## config.mk

```make
export PLATFORM = ihp-sg13g2
export DESIGN_NAME = keypad_scan
export DESIGN_NICKNAME = d
export VERILOG_FILES = /design/src/rtl/keypad_scan_pkg.sv /design/src/rtl/keypad_scan_tick.sv /design/src/rtl/keypad_scan.sv
export SDC_FILE = /design/constraint.sdc
export NUM_CORES = 1
export LEC_CHECK = 0
export BUFFER_PORTS_ARGS = -buffer_cell sg13g2_buf_2
export CORE_MARGIN = 18
export CORE_UTILIZATION = 60
export CTS_CLUSTER_SIZE = 4
export DETAILED_ROUTE_END_ITERATION = 16
export GPL_TIMING_DRIVEN = 1
export PLACE_DENSITY = 0.84
export SLEW_MARGIN = 20
export SYNTH_ARGS = -nofsm -noshare
export SYNTH_HDL_FRONTEND = slang
export SYNTH_HIERARCHICAL = 1
export SYNTH_SLANG_ARGS = --single-unit
```

## constraint.sdc

```tcl
create_clock -name clk -period 3.9 [get_ports clk]
set_clock_uncertainty 0.1 [all_clocks]
set_input_delay 0.585 -clock clk [delete_from_list [all_inputs] [get_ports clk]]
set_output_delay 0.585 -clock clk [all_outputs]
set_load 0.01 [all_outputs]
```

## src/rtl/keypad_scan_pkg.sv

```systemverilog
// Shared definitions for the 4x4 keypad scanner.
// FSM encoding, arrow direction/key codes and small helpers.
package keypad_scan_pkg;

  localparam logic [1:0] S_SCAN     = 2'd0;
  localparam logic [1:0] S_DEBOUNCE = 2'd1;
  localparam logic [1:0] S_HELD     = 2'd2;
  localparam logic [1:0] S_RELEASE  = 2'd3;

  localparam logic [1:0] ARROW_UP    = 2'd0;
  localparam logic [1:0] ARROW_DOWN  = 2'd1;
  localparam logic [1:0] ARROW_LEFT  = 2'd2;
  localparam logic [1:0] ARROW_RIGHT = 2'd3;

  localparam logic [3:0] KEY_UP    = 4'd1;
  localparam logic [3:0] KEY_DOWN  = 4'd9;
  localparam logic [3:0] KEY_LEFT  = 4'd4;
  localparam logic [3:0] KEY_RIGHT = 4'd6;

  typedef struct packed {
    logic       hit;
    logic [1:0] dir;
  } arrow_t;

  function automatic arrow_t arrow_lookup(input logic [3:0] code);
    arrow_t a;
    a = '{hit: 1'b0, dir: ARROW_UP};
    case (code)
      KEY_UP:    a = '{hit: 1'b1, dir: ARROW_UP};
      KEY_DOWN:  a = '{hit: 1'b1, dir: ARROW_DOWN};
      KEY_LEFT:  a = '{hit: 1'b1, dir: ARROW_LEFT};
      KEY_RIGHT: a = '{hit: 1'b1, dir: ARROW_RIGHT};
      default:   a = '{hit: 1'b0, dir: ARROW_UP};
    endcase
    return a;
  endfunction

  // Lowest-index active-low row wins.
  function automatic logic [1:0] low_row(input logic [3:0] rows);
    logic [1:0] r;
    r = 2'd3;
    if (!rows[2]) r = 2'd2;
    if (!rows[1]) r = 2'd1;
    if (!rows[0]) r = 2'd0;
    return r;
  endfunction

endpackage

```

## src/rtl/keypad_scan_tick.sv

```systemverilog
// Column-period divider for the keypad scanner.
// scan_tick marks the last clock of each SCAN_DIV-clock period.
module scan_tick_gen #(
  parameter int unsigned SCAN_DIV = 10_000
) (
  input  logic clk,
  input  logic reset,
  output logic scan_tick
);

  localparam int W = (SCAN_DIV > 1) ? $clog2(SCAN_DIV) : 1;
  localparam logic [W-1:0] LAST = W'(SCAN_DIV - 1);
  localparam logic [W-1:0] ONE  = W'(1);

  logic [W-1:0] cnt;

  always_ff @(posedge clk or negedge reset) begin
    if (!reset) begin
      cnt <= '0;
    end else if (cnt == LAST) begin
      cnt <= '0;
    end else begin
      cnt <= cnt + ONE;
    end
  end

  assign scan_tick = (cnt == LAST);

endmodule

```

## src/rtl/keypad_scan.sv

```systemverilog
// 4x4 matrix keypad scanner with press/release debounce.
// Single-key, no rollover; arrow keys also report a direction.
module keypad_scan
  import keypad_scan_pkg::*;
#(
  parameter int unsigned SCAN_DIV       = 10_000,
  parameter int unsigned DEBOUNCE_TICKS = 4
) (
  input  logic       clk,
  input  logic       reset,
  input  logic [3:0] key_row,
  output logic [3:0] key_col,
  output logic [3:0] key_code,
  output logic       key_valid,
  output logic       key_held,
  output logic [1:0] arrow,
  output logic       arrow_valid
);

  localparam int CW = $clog2(DEBOUNCE_TICKS + 1);
  localparam logic [CW-1:0] DB_MAX = CW'(DEBOUNCE_TICKS);
  localparam logic [CW-1:0] C_ONE  = CW'(1);

  logic [3:0]    sync1;
  logic [3:0]    row_s;
  logic [1:0]    state;
  logic [1:0]    col;
  logic [1:0]    lat_row;
  logic [CW-1:0] cnt;
  logic          scan_tick;
  logic          row_low;
  logic          done;
  arrow_t        hit;

  scan_tick_gen #(
    .SCAN_DIV (SCAN_DIV)
  ) u_tick (
    .clk       (clk),
    .reset     (reset),
    .scan_tick (scan_tick)
  );

  always_ff @(posedge clk or negedge reset) begin
    if (!reset) begin
      sync1 <= 4'hF;
      row_s <= 4'hF;
    end else begin
      sync1 <= key_row;
      row_s <= sync1;
    end
  end

  assign row_low  = ~row_s[lat_row];
  assign done     = (cnt >= DB_MAX);
  assign hit      = arrow_lookup({lat_row, col});
  assign key_col  = ~(4'b0001 << col);
  assign key_held = (state == S_HELD) || (state == S_RELEASE);

  always_ff @(posedge clk or negedge reset) begin
    if (!reset) begin
      state       <= S_SCAN;
      col         <= 2'd0;
      lat_row     <= 2'd0;
      cnt         <= '0;
      key_code    <= 4'd0;
      key_valid   <= 1'b0;
      arrow       <= ARROW_DOWN;
      arrow_valid <= 1'b0;
    end else begin
      key_valid   <= 1'b0;
      arrow_valid <= 1'b0;
      unique case (state)
        S_SCAN: begin
          if (scan_tick) begin
            if (&row_s) begin
              col <= col + 2'd1;
            end else begin
              lat_row <= low_row(row_s);
              cnt     <= C_ONE;
              state   <= S_DEBOUNCE;
            end
          end
        end
        S_DEBOUNCE: begin
          if (done) begin
            key_code  <= {lat_row, col};
            key_valid <= 1'b1;
            if (hit.hit) begin
              arrow       <= hit.dir;
              arrow_valid <= 1'b1;
            end
            cnt   <= '0;
            state <= S_HELD;
          end else if (scan_tick) begin
            if (row_low) begin
              cnt <= cnt + C_ONE;
            end else begin
              cnt   <= '0;
              state <= S_SCAN;
            end
          end
        end
        S_HELD: begin
          if (scan_tick && !row_low) begin
            cnt   <= C_ONE;
            state <= S_RELEASE;
          end
        end
        S_RELEASE: begin
          if (done) begin
            cnt   <= '0;
            col   <= col + 2'd1;
            state <= S_SCAN;
          end else if (scan_tick) begin
            if (!row_low) begin
              cnt <= cnt + C_ONE;
            end else begin
              cnt   <= '0;
              state <= S_HELD;
            end
          end
        end
        default: state <= S_SCAN;
      endcase
    end
  end

endmodule

```

==> flow_metrics.py, run 1 <==
metrics = {
    "routing": {
        "ant_nets": 0,
        "drt_pass1_iterations": 4,
        "vias": 1292,
        "wl_per_cell_um": 21.94,
        "route.metal3.wl_um": 1765,
        "wl_metal4_um": 125,
        "highest-signal-layer": "Metal4",
        "drt-metal2-wl_um": 2671,
        "via_per_inst": 6.212,
        "wirelength_um": 4563,
        "drc": 0,
        "drt_iter0_drc": 48,
    },
    "power_and_ir_drop": {
        "clkPwrFrac_pct": 23.8,
        "internal-power_uw": 625.5,
        "p_per_area_nw_per_um2": 200.6,
        "swShare_pct": 12.98,
        "power_frac_comb_pct": 1.3,
        "power_switching_uw": 93.30,
        "seqPwrFrac_pct": 74.9,
        "peakVddDrop_v": 0.002085,
        "p_leak_uw": 0.1220,
    },
    "synthesis": {
        "syn-num-nets": 181,
        "yosysSeqAreaShare_pct": 58.80,
        "synth_warnings": 4,
        "synth_cell_types": 29,
        "avgSynthCellArea_um2": 18.57,
        "synthCells": 175,
        "syn_area_um2": 3250,
        "synth_seq_cells": 39,
    },
    "timing": {
        "maxSlewViolCount": 0,
        "min_period_ps": 1623,
        "worstMarginPinSlew_ps": 308.6,
        "post-route-period-util_pct": 41.62,
        "rsz0062_at_grt": "no",
        "setup_tns_ps": 0,
        "layout_setup_ws_ps": 2277,
        "drv_fanout": 0,
        "fmax_ghz": 0.6160,
        "setup_viol": 0,
        "hold_viol_final": 0,
        "max-slew-margin-rel_pct": 87.69,
    },
    "floorplanning": {
        "die_h_um": 109.6,
        "taps": 0,
        "core_area_um2": 5240,
        "die-area_um2": 12010,
        "die_width_um": 109.6,
        "ioPinCount": 19,
        "initial_core_util_pct": 62.02,
        "rows": 19,
    },
    "finish": {
        "final_core_util_pct": 68.39,
        "multiInputGateArea_um2": 1207,
        "fillCellCount": 239,
        "syn_to_final_growth_pct": 10.27,
        "layout.nets": 215,
        "fin_cells": 208,
        "register_area_um2": 1911,
        "diodes": 0,
        "drive_above_1_share_pct": 15.38,
    },
    "clocking": {
        "cts_tree": "done",
        "cts_repair_resize_count": 0,
        "hold_buffers": 0,
        "htreeDepth": 3,
        "clk_pin_slew_ps": 40,
        "clock_path_buffers": 2,
        "clk-insertion-delay-late_ps": 220,
        "cts.sinks": 39,
        "clockRootBuffer": "buf_4",
        "postCtsSetupRepairBufs": 0,
        "cts_buffers": 9,
    },
    "worst_hold_path": {
        "hp-class": "reg2reg",
    },
    "setup_path": {
        "cp_cell_sequence": "nand4_1, nor3_1, inv_1, nor3_1, nand2b_1, a22oi_1",
        "path_max_fanout": 6,
        "cp.arrival_ps": 1620,
        "path_class": "reg2reg",
        "path_common_cell": "nor3_1",
        "cpMaxStageDelayCell": "nor3_1",
        "required_ps": 3890,
        "max_stage_delay_ps": 330,
        "cp-start-kind": "flip-flop",
        "endpoint_kind": "flip-flop",
    },
    "global_routing": {
        "grt_max_degree": 9,
        "grt_pass1_vias": 1291,
        "antenna_found_initial": 0,
        "grt_use_total_pct": 5.692,
        "grt_pass1_wl_um": 7581,
        "grt_overflow": 0,
    },
    "placed_design": {
        "gp_congestion": 0.4851,
        "portBuffers": 18,
        "place_ws_ps": 2220,
        "dp.cells": 198,
        "hpwlAfterDp_um": 3554,
    },
    "flow_run": {
        "cap_violations": 0,
    },
    "run_status": {
        "status": "finished, final reports clean",
    },
}
## through the flow
step / total power (uW) / hold slack [ps] / area [um2]
finish: 718.9 / 93.55 / 3583
global route: 739.0 / 97.16 / 3583
CTS: 724.2 / 94.96 / 3583
floorplan: 546.6 / 83.58 / 3250
detailed placement: 554.3 / 84.22 / 3447
global placement: 553.8 / 84.16 / 3447
## worst paths after layout
check                              startpoint       endpoint  slack [ps]  cells past startpoint
worst max-delay path            u_tick/cnt[0]     lat_row[1]        2280                      6
worst min-delay path                 sync1[3]       row_s[3]          90                      0
worst max register to register  u_tick/cnt[0]     lat_row[1]        2280                      6
worst min register to register       sync1[3]       row_s[3]          90                      0
max in group asynchronous               reset    key_code[3]        2470                      4
min in group asynchronous               reset  u_tick/cnt[2]         470                      1
## cell families (layout without fill, tap and decap cells)
group | after synthesis | after routing | synth area share [%]
flops | 39 | 39 | 58.80
compound gates | 28 | 28 | 8.428
simple gates | 67 | 67 | 19.49
xor+xnor | 13 | 13 | 5.807
mux | 5 | 5 | 3.406
buf+inv | 23 | 56 | 4.076
## placed cells by master, fill, tap and decap left out
cell type and count:
nand3_1 8, inv_1 21, nand2_1 18, nor2_2 1, o21ai_1 13, buf_1 8, nand2b_1 6, xnor2_1 12
nor3_1 5, and2_1 4, xor2_1 1, or2_2 1, buf_2 18, mux2_1 4, buf_4 9, a22oi_1 3
dfrbpq_1 39, mux4_1 1, nand4_1 4, or2_1 1, and4_1 2, a21oi_1 8, nor3_2 1, or3_1 1
nor4_2 2, nor2_1 8, and3_1 3, a21o_1 4, nand3b_1 1, nor2b_1 1
## cells in the mapped netlist
library cell,instances,share of area [%]
nor3_1,5,1.4
nor2b_1,1,0.28
a21o_1,4,1.6
nand3b_1,1,0.39
or2_1,1,0.28
mux2_1,4,2.2
and3_1,3,1.2
dfrbpq_1,39,59
buf_1,2,0.45
buf_2,1,0.28
nand4_1,4,1.3
mux4_1,1,1.2
nand2b_1,6,1.7
xor2_1,1,0.45
nor3_2,1,0.50
or3_1,1,0.39
and4_1,2,0.89
and2_1,4,1.1
xnor2_1,12,5.4
nand3_1,8,2.2
o21ai_1,13,3.6
or2_2,1,0.34
a21oi_1,8,2.2
nand2_1,18,4.0
inv_1,20,3.4
nor4_2,2,1.3
a22oi_1,3,1.0
nor2_2,1,0.34
nor2_1,8,1.8
## power by group through the flow
stage          combinational, uW  sequential [uW]  clock [uW]
3_3_place_gp                9.39              544           0
4_1_cts                     9.85              538         176
6_report                    9.60              538         171
2_1_floorplan               2.10              544           0
3_5_place_dp                9.80              544           0
5_1_grt                     10.9              538         190
## worst max-delay path, delay by kind of cell, from the launching register on
family          cells  cell delay (ps)
compound gates      1              100
buf+inv             1              120
flops               1              230
simple gates        4              960
## state kept, by name, indices dropped and copies added (netlist names), 2 cells and up
signal	cells
lat_row	2
arrow	2
row_s	4
u_tick/cnt	14
key_code	4
cnt	3
state	2
col	2
sync1	4
## routing by layer
layer   GRT usage, %  up-vias
Metal1             -      684
Metal2         16.43      575
Metal3         7.487       33
Metal4       0.07994        0
Metal5             0        -
## layout make-up
class | count | area share [%]
sequential | 39 | 53.32
multi-input combinational | 113 | 33.67
timing repair buffer | 26 | 6.177
clock buffer | 9 | 3.646
inverter | 20 | 3.038
clock inverter | 1 | 0.1519
No activity file was read; power rests on OpenSTA's default activity.
==> run 2: changes to the inputs <==
--- a/config.mk
+++ b/config.mk
@@ -7,11 +7,11 @@
 export LEC_CHECK = 0
 export BUFFER_PORTS_ARGS = -buffer_cell sg13g2_buf_2
 export CORE_MARGIN = 18
-export CORE_UTILIZATION = 60
+export CORE_UTILIZATION = 57
 export CTS_CLUSTER_SIZE = 4
 export DETAILED_ROUTE_END_ITERATION = 16
 export GPL_TIMING_DRIVEN = 1
-export PLACE_DENSITY = 0.84
+export PLACE_DENSITY = 0.8
 export SLEW_MARGIN = 20
 export SYNTH_ARGS = -nofsm -noshare
 export SYNTH_HDL_FRONTEND = slang
==> constraint.sdc (replaced) <==
create_clock -name clk -period 1.5 [get_ports clk]
set_clock_uncertainty 0.1 [all_clocks]
set_input_delay 0.225 -clock clk [delete_from_list [all_inputs] [get_ports clk]]
set_output_delay 0.225 -clock clk [all_outputs]
set_load 0.01 [all_outputs]
==> run 2 against run 1 <==
Effect of this change: setup slack worse by 2200 ps; sequential share of layout area down 1.1 points; routed wire length rose by 6.1%.
==> flow_metrics.py, run 2 (synthesis gave the netlist of run 1 again) <==
metrics = {
    "power_and_ir_drop": {
        "power_frac_comb_pct": 1.7,
        "power_switching_uw": 241.9,
        "clkPwrFrac_pct": 23.5,
        "seqPwrFrac_pct": 74.8,
        "internal-power_uw": 1631,
        "p_per_area_nw_per_um2": 512.3,
        "p_leak_uw": 0.1256,
        "swShare_pct": 12.91,
        "peakVddDrop_v": 0.002810,
    },
    "worst_hold_path": {
        "hp-class": "in2reg",
        "hp-start": "key_row[1]",
        "hold_depth": 2,
        "holdPathEnd": "sync1[1]",
    },
    "placed_design": {
        "gp_congestion": 0.4910,
        "dp.cells": 200,
        "portBuffers": 18,
        "hpwlAfterDp_um": 3640,
        "post_dp_cell_area_um2": 3464,
    },
    "routing": {
        "drt-metal2-wl_um": 2597,
        "drt_iter0_drc": 42,
        "via_per_inst": 6.014,
        "route.metal3.wl_um": 2015,
        "ant_nets": 0,
        "wl_per_cell_um": 22.72,
        "drc": 0,
        "vias": 1281,
        "wirelength_um": 4840,
        "drt_pass1_iterations": 4,
        "wl_metal4_um": 227,
    },
    "finish": {
        "final_cell_mix": "39 x dfrbpq_1, 21 x inv_1, 19 x buf_2",
        "multiInputGateArea_um2": 1214,
        "layout_commonest_cell": "dfrbpq_1",
        "diodes": 0,
        "fin_cells": 213,
        "largest_reg_flops": 14,
        "final_cell_area_um2": 3656,
        "register_area_um2": 1911,
        "drive_above_1_share_pct": 15.96,
        "syn_to_final_growth_pct": 12.51,
        "fillCellCount": 260,
        "top_register": "u_tick/cnt",
        "layout.nets": 220,
    },
    "global_routing": {
        "grt_use_total_pct": 5.807,
        "grt_pass1_vias": 1292,
        "grt_pass1_wl_um": 7826,
        "grt_max_degree": 9,
        "antenna_found_initial": 0,
        "grt_overflow": 0,
    },
    "timing": {
        "worstMarginPinSlew_ps": 280.9,
        "min_period_ps": 1412,
        "drv_fanout": 0,
        "max-slew-margin-rel_pct": 88.80,
        "fmax_ghz": 0.7084,
        "post-route-period-util_pct": 94.11,
        "hold_viol_final": 0,
        "maxSlewViolCount": 0,
        "setup_viol": 0,
    },
    "setup_path": {
        "path_class": "reg2reg",
        "required_ps": 1500,
        "cp-start-kind": "flip-flop",
        "rr_endpoint": "cnt[1]",
        "ff2ff_setup_slack_ps": 90,
        "rr_worst_depth": 9,
        "cpMaxStageDelayCell": "dfrbpq_1",
        "max_stage_delay_ps": 200,
        "r2r_start": "u_tick/cnt[12]",
        "endpoint_kind": "flip-flop",
        "cp.arrival_ps": 1410,
        "path_max_fanout": 4,
        "cp_cell_sequence": "nand2b_1, nor3_1, nand2_1, nor3_2, buf_1, nor2_1, o21ai_1, nand4_1, nand3_1",
    },
    "clocking": {
        "clk-insertion-delay-late_ps": 230,
        "htreeDepth": 3,
        "clock_path_buffers": 2,
        "cts.sinks": 39,
        "clockRootBuffer": "buf_4",
        "cts_buffers": 9,
        "postCtsSetupRepairBufs": 0,
        "clk_pin_slew_ps": 40,
        "cts_tree": "done",
    },
    "flow_run": {
        "cap_violations": 0,
    },
    "floorplanning": {
        "taps": 0,
        "ioPinCount": 19,
        "core_area_um2": 5378,
        "die-area_um2": 12430,
        "initial_core_util_pct": 60.43,
        "rows": 19,
        "die_width_um": 111.5,
        "die_h_um": 111.5,
    },
    "run_status": {
        "status": "finished, final reports clean",
    },
}
## run 2: power groups by stage
| stage | Clock [uW] | Sequential [uW] | Combinational [uW] |
|---|---|---|---|
| 2_1_floorplan | 0 | 1420 | 5.42 |
| 3_3_place_gp | 0 | 1420 | 25.8 |
| 3_5_place_dp | 0 | 1420 | 27.5 |
| 4_1_cts | 449 | 1400 | 29.3 |
| 5_1_grt | 488 | 1400 | 35.1 |
| 6_report | 441 | 1400 | 31.8 |
## run 2: final cells by class
cell class                 instances  area share [%]
sequential                        39           52.26
timing repair buffer              31           7.841
clock inverter                     1          0.1489
clock buffer                       9           3.573
inverter                          20           2.978
multi-input combinational        113           33.20
## run 2: critical path, delay by kind of cell, from the launching register on
kind | cells | cell delay (ps)
buffers and inverters | 1 | 130
flip-flops | 1 | 200
AND/OR/NAND/NOR | 7 | 730
AO/OA/AOI/OAI | 1 | 120
## run 2: how the worst max path moves through the flow
stage / from / endpoint / slack (ps) / cells after the start
finish: u_tick/cnt[12] / cnt[1] / 90 / 9
detailed placement: u_tick/cnt[12] / cnt[1] / 120 / 9
CTS: u_tick/cnt[12] / cnt[1] / 90 / 9
global route: u_tick/cnt[12] / cnt[1] / -4 / 9
global placement: u_tick/cnt[12] / cnt[2] / 200 / 8
floorplan: u_tick/cnt[0] / lat_row[1] / 180 / 6
## run 2: per-stage QoR
step	hold slack [ps]	setup TNS [ps]	total power, uW	setup WS (ps)	utilization (%)
2_1_floorplan	83.58	0	1421	177.0	-
3_3_place_gp	83.97	0	1441	197.0	64.41
3_5_place_dp	86.76	0	1443	121.1	64.41
4_1_cts	1.033	0	1879	88.66	67.24
5_1_grt	4.951	-4.394	1922	-4.394	67.98
6_report	13.75	0	1873	88.40	67.98
## run 2: per-layer routing
metal | up-vias | share of wire, % | global-route usage [%]
Metal5 | - | 0 | 0
Metal4 | 0 | 4.7 | 0
Metal3 | 49 | 42 | 8.469
Metal2 | 534 | 54 | 15.69
Metal1 | 698 | - | -
## run 2: repair_timing
| action | CTS | global route |
|---|---|---|
| gates resized for setup | 0 | 1 |
| endpoints found under the setup margin | 0 | 3 |
| hold buffers | 1 | 2 |
| endpoints found under the hold margin | 1 | 2 |
==> run 3: changes to the inputs <==
--- a/config.mk
+++ b/config.mk
@@ -5,6 +5,7 @@
 export SDC_FILE = /design/constraint.sdc
 export NUM_CORES = 1
 export LEC_CHECK = 0
+export ABC_AREA = 1
 export BUFFER_PORTS_ARGS = -buffer_cell sg13g2_buf_2
 export CORE_MARGIN = 18
 export CORE_UTILIZATION = 57
==> run 3 against run 2 <==
Effect of this change: worst hold slack got worse by 0.82 ps; die area is 1.4% lower; synthesized area decreased by 2.1%; global-route usage decreased by 0.34 points; final cell count up 6.1%; first-iteration DRC count rose by 67%; highest routed layer unchanged; non-clock buffer count did not move; clock power decreased by 1%; largest cell class unchanged; setup slack better by 42 ps; combinational power increased by 2%; total power down 0.27%.
==> flow_metrics.py, run 3 <==
metrics = {
    "finish": {
        "drive_above_1_share_pct": 18.14,
        "layout.nets": 233,
        "layout_commonest_cell": "dfrbpq_1",
        "final_cell_area_um2": 3580,
        "top_register": "u_tick/cnt",
        "syn_to_final_growth_pct": 12.49,
        "final_cell_mix": "39 x dfrbpq_1, 31 x nand2_1, 25 x inv_1",
        "diodes": 0,
        "largest_reg_flops": 14,
        "fin_cells": 226,
    },
    "placed_design": {
        "post_dp_cell_area_um2": 3404,
        "dp.cells": 213,
        "gp_congestion": 0.4687,
        "portBuffers": 18,
        "hpwlAfterDp_um": 3347,
    },
    "global_routing": {
        "grt_max_degree": 9,
        "metal2_usage_pct": 15.45,
        "grt_pass1_vias": 1241,
        "grt_use_total_pct": 5.466,
        "grtUsagemetal4_pct": 0,
        "grt.busiest_layer": "Metal2",
        "grt_overflow": 0,
        "grt_pass1_wl_um": 7322,
        "grt_use_metal3_pct": 7.482,
        "antenna_found_initial": 0,
    },
    "setup_path": {
        "endpoint_kind": "flip-flop",
        "path_class": "reg2reg",
        "path_max_fanout": 4,
        "cp.arrival_ps": 1370,
        "cp-start-kind": "flip-flop",
        "required_ps": 1500,
    },
    "synthesis": {
        "synthFlopType": "dfrbpq_1",
        "yosysTopAreaCell": "dfrbpq_1",
        "avgSynthCellArea_um2": 17.02,
        "synthCells": 187,
        "synthTopCellsByArea": "dfrbpq_1 60%, nand2_1 7.1%, nor2_1 4.6%",
        "ys_top_cells_by_count": "39 x dfrbpq_1, 31 x nand2_1, 24 x inv_1",
        "syn-num-nets": 193,
        "yosysMostFrequentCell": "dfrbpq_1",
        "syn_area_um2": 3182,
        "synth_top_area_share_pct": 60.03,
        "synth_seq_cells": 39,
        "yosysSeqAreaShare_pct": 60.03,
        "synth_cell_types": 26,
        "synth_warnings": 4,
    },
    "routing": {
        "vias": 1286,
        "drt_iter0_drc": 70,
        "drt-metal2-wl_um": 2512,
        "wl_metal4_um": 133,
        "drt_pass1_iterations": 4,
        "route.metal3.wl_um": 1717,
        "wirelength_um": 4364,
        "wl_per_cell_um": 19.31,
        "drc": 0,
        "via_per_inst": 5.690,
        "ant_nets": 0,
    },
    "clocking": {
        "clock_path_buffers": 2,
        "cts_buffers": 9,
        "clk-insertion-delay-late_ps": 220,
        "cts_repair_resize_count": 0,
        "htreeDepth": 3,
        "cts.sinks": 39,
        "cts_tree": "done",
        "clockRootBuffer": "buf_4",
        "clk_pin_slew_ps": 40,
    },
    "worst_hold_path": {
        "hp-class": "in2reg",
    },
    "floorplanning": {
        "initial_core_util_pct": 59.56,
        "die_width_um": 110.7,
        "core_area_um2": 5343,
        "taps": 0,
        "ioPinCount": 19,
        "die_h_um": 110.7,
        "die-area_um2": 12260,
        "rows": 19,
    },
    "flow_run": {
        "cap_violations": 0,
    },
    "power_and_ir_drop": {
        "p_leak_uw": 0.1285,
        "power_frac_comb_pct": 1.7,
        "swShare_pct": 12.69,
        "p_per_area_nw_per_um2": 521.8,
        "clkPwrFrac_pct": 23.3,
        "seqPwrFrac_pct": 74.9,
        "power.total_uw": 1868,
        "power_switching_uw": 237.1,
        "peakVddDrop_v": 0.006046,
        "internal-power_uw": 1631,
    },
    "timing": {
        "setup_viol": 0,
        "hold_viol_final": 0,
        "worstMarginPinSlew_ps": 201.0,
        "post-route-period-util_pct": 91.34,
        "min_period_ps": 1370,
        "drv_fanout": 0,
        "max-slew-margin-rel_pct": 91.98,
        "fmax_ghz": 0.7299,
        "whs_ps": 12.93,
        "maxSlewViolCount": 0,
    },
    "run_status": {
        "status": "finished, final reports clean",
    },
}
==> run 3: cell types whose count changed in the layout (fill, tap and decap cells not counted), sizes merged, moves of 4 or more <==
cell    before  now
nand2       18   33
nor2         9   22
o21ai       13    4
xnor2       12    3
inv         21   28
nor2b        1    8
nor3         6   13
a21oi        8   13
and2         4    0
mux2         4    0
nand2b       6    2
xor2         1    5
==> run 3: cell type report <==
class | count | area (um2)
fillers | 257 | 1764
flip-flops and latches | 39 | 1911
repair buffers | 31 | 277.6
clock buffers | 9 | 130.6
clock inverters | 1 | 5.443
inverters | 27 | 159.7
multi-input cells | 119 | 1096
==> run 3: power by group through the flow <==
stage | clock network [uW] | registers, uW | logic, uW
2_1_floorplan | 0 | 1420 | 7.81
3_3_place_gp | 0 | 1410 | 28.2
3_5_place_dp | 0 | 1420 | 29.4
4_1_cts | 448 | 1400 | 29.4
5_1_grt | 490 | 1400 | 37.0
6_report | 436 | 1400 | 32.5
==> run 3: worst paths after layout <==
kind	cells after the start	from	slack (ps)	to
setup / recovery	7	u_tick/cnt[0]	130	u_tick/cnt[13]
max in group asynchronous	3	reset	720	key_valid
hold / removal	2	key_row[1]	10	sync1[1]
min in group asynchronous	1	reset	130	u_tick/cnt[11]
hold reg to reg	0	sync1[1]	90	row_s[1]
setup reg to reg	7	u_tick/cnt[0]	130	u_tick/cnt[13]
==> run 3: cell families after synthesis <==
group | Yosys count | share of synthesized area (%)
and+or+nand+nor | 93 | 25.37
DFF | 39 | 60.03
buffers and inverters | 29 | 5.530
AOI/OAI and AO/OA | 18 | 5.416
xor gates and xnor gates | 8 | 3.649
==> run 3: what timing repair did <==
| action | 4_1_cts | 5_1_grt |
|---|---|---|
| endpoints found under the setup margin | 0 | 5 |
| endpoints found under the hold margin | 0 | 2 |
| hold buffers | 0 | 2 |
| setup buffers | 0 | 1 |
==> run 3: metal layers <==
layer	vias to the layer above	share of wire (%)
Metal1	705	-
Metal2	547	58
Metal3	34	39
Metal5	-	0
Metal4	0	3.0
==> run 3: per-stage QoR <==
step | setup WS [ps] | utilization (%) | setup TNS [ps]
6_report | 129.9 | 66.99 | 0
5_1_grt | -4.976 | 66.99 | -4.976
4_1_cts | 113.8 | 66.25 | 0
3_5_place_dp | 125.6 | 63.70 | 0
3_3_place_gp | 183.8 | 63.70 | 0
2_1_floorplan | 153.7 | - | 0
==> run 3: worst max-delay path: stages (launching register included) <==
cell	delay, ps
dfrbpq_1	220
nand3_1	170
nor3_2	110
nand4_1	200
nor3_2	150
nand3_1	150
nand2_1	60
nor2b_2	100
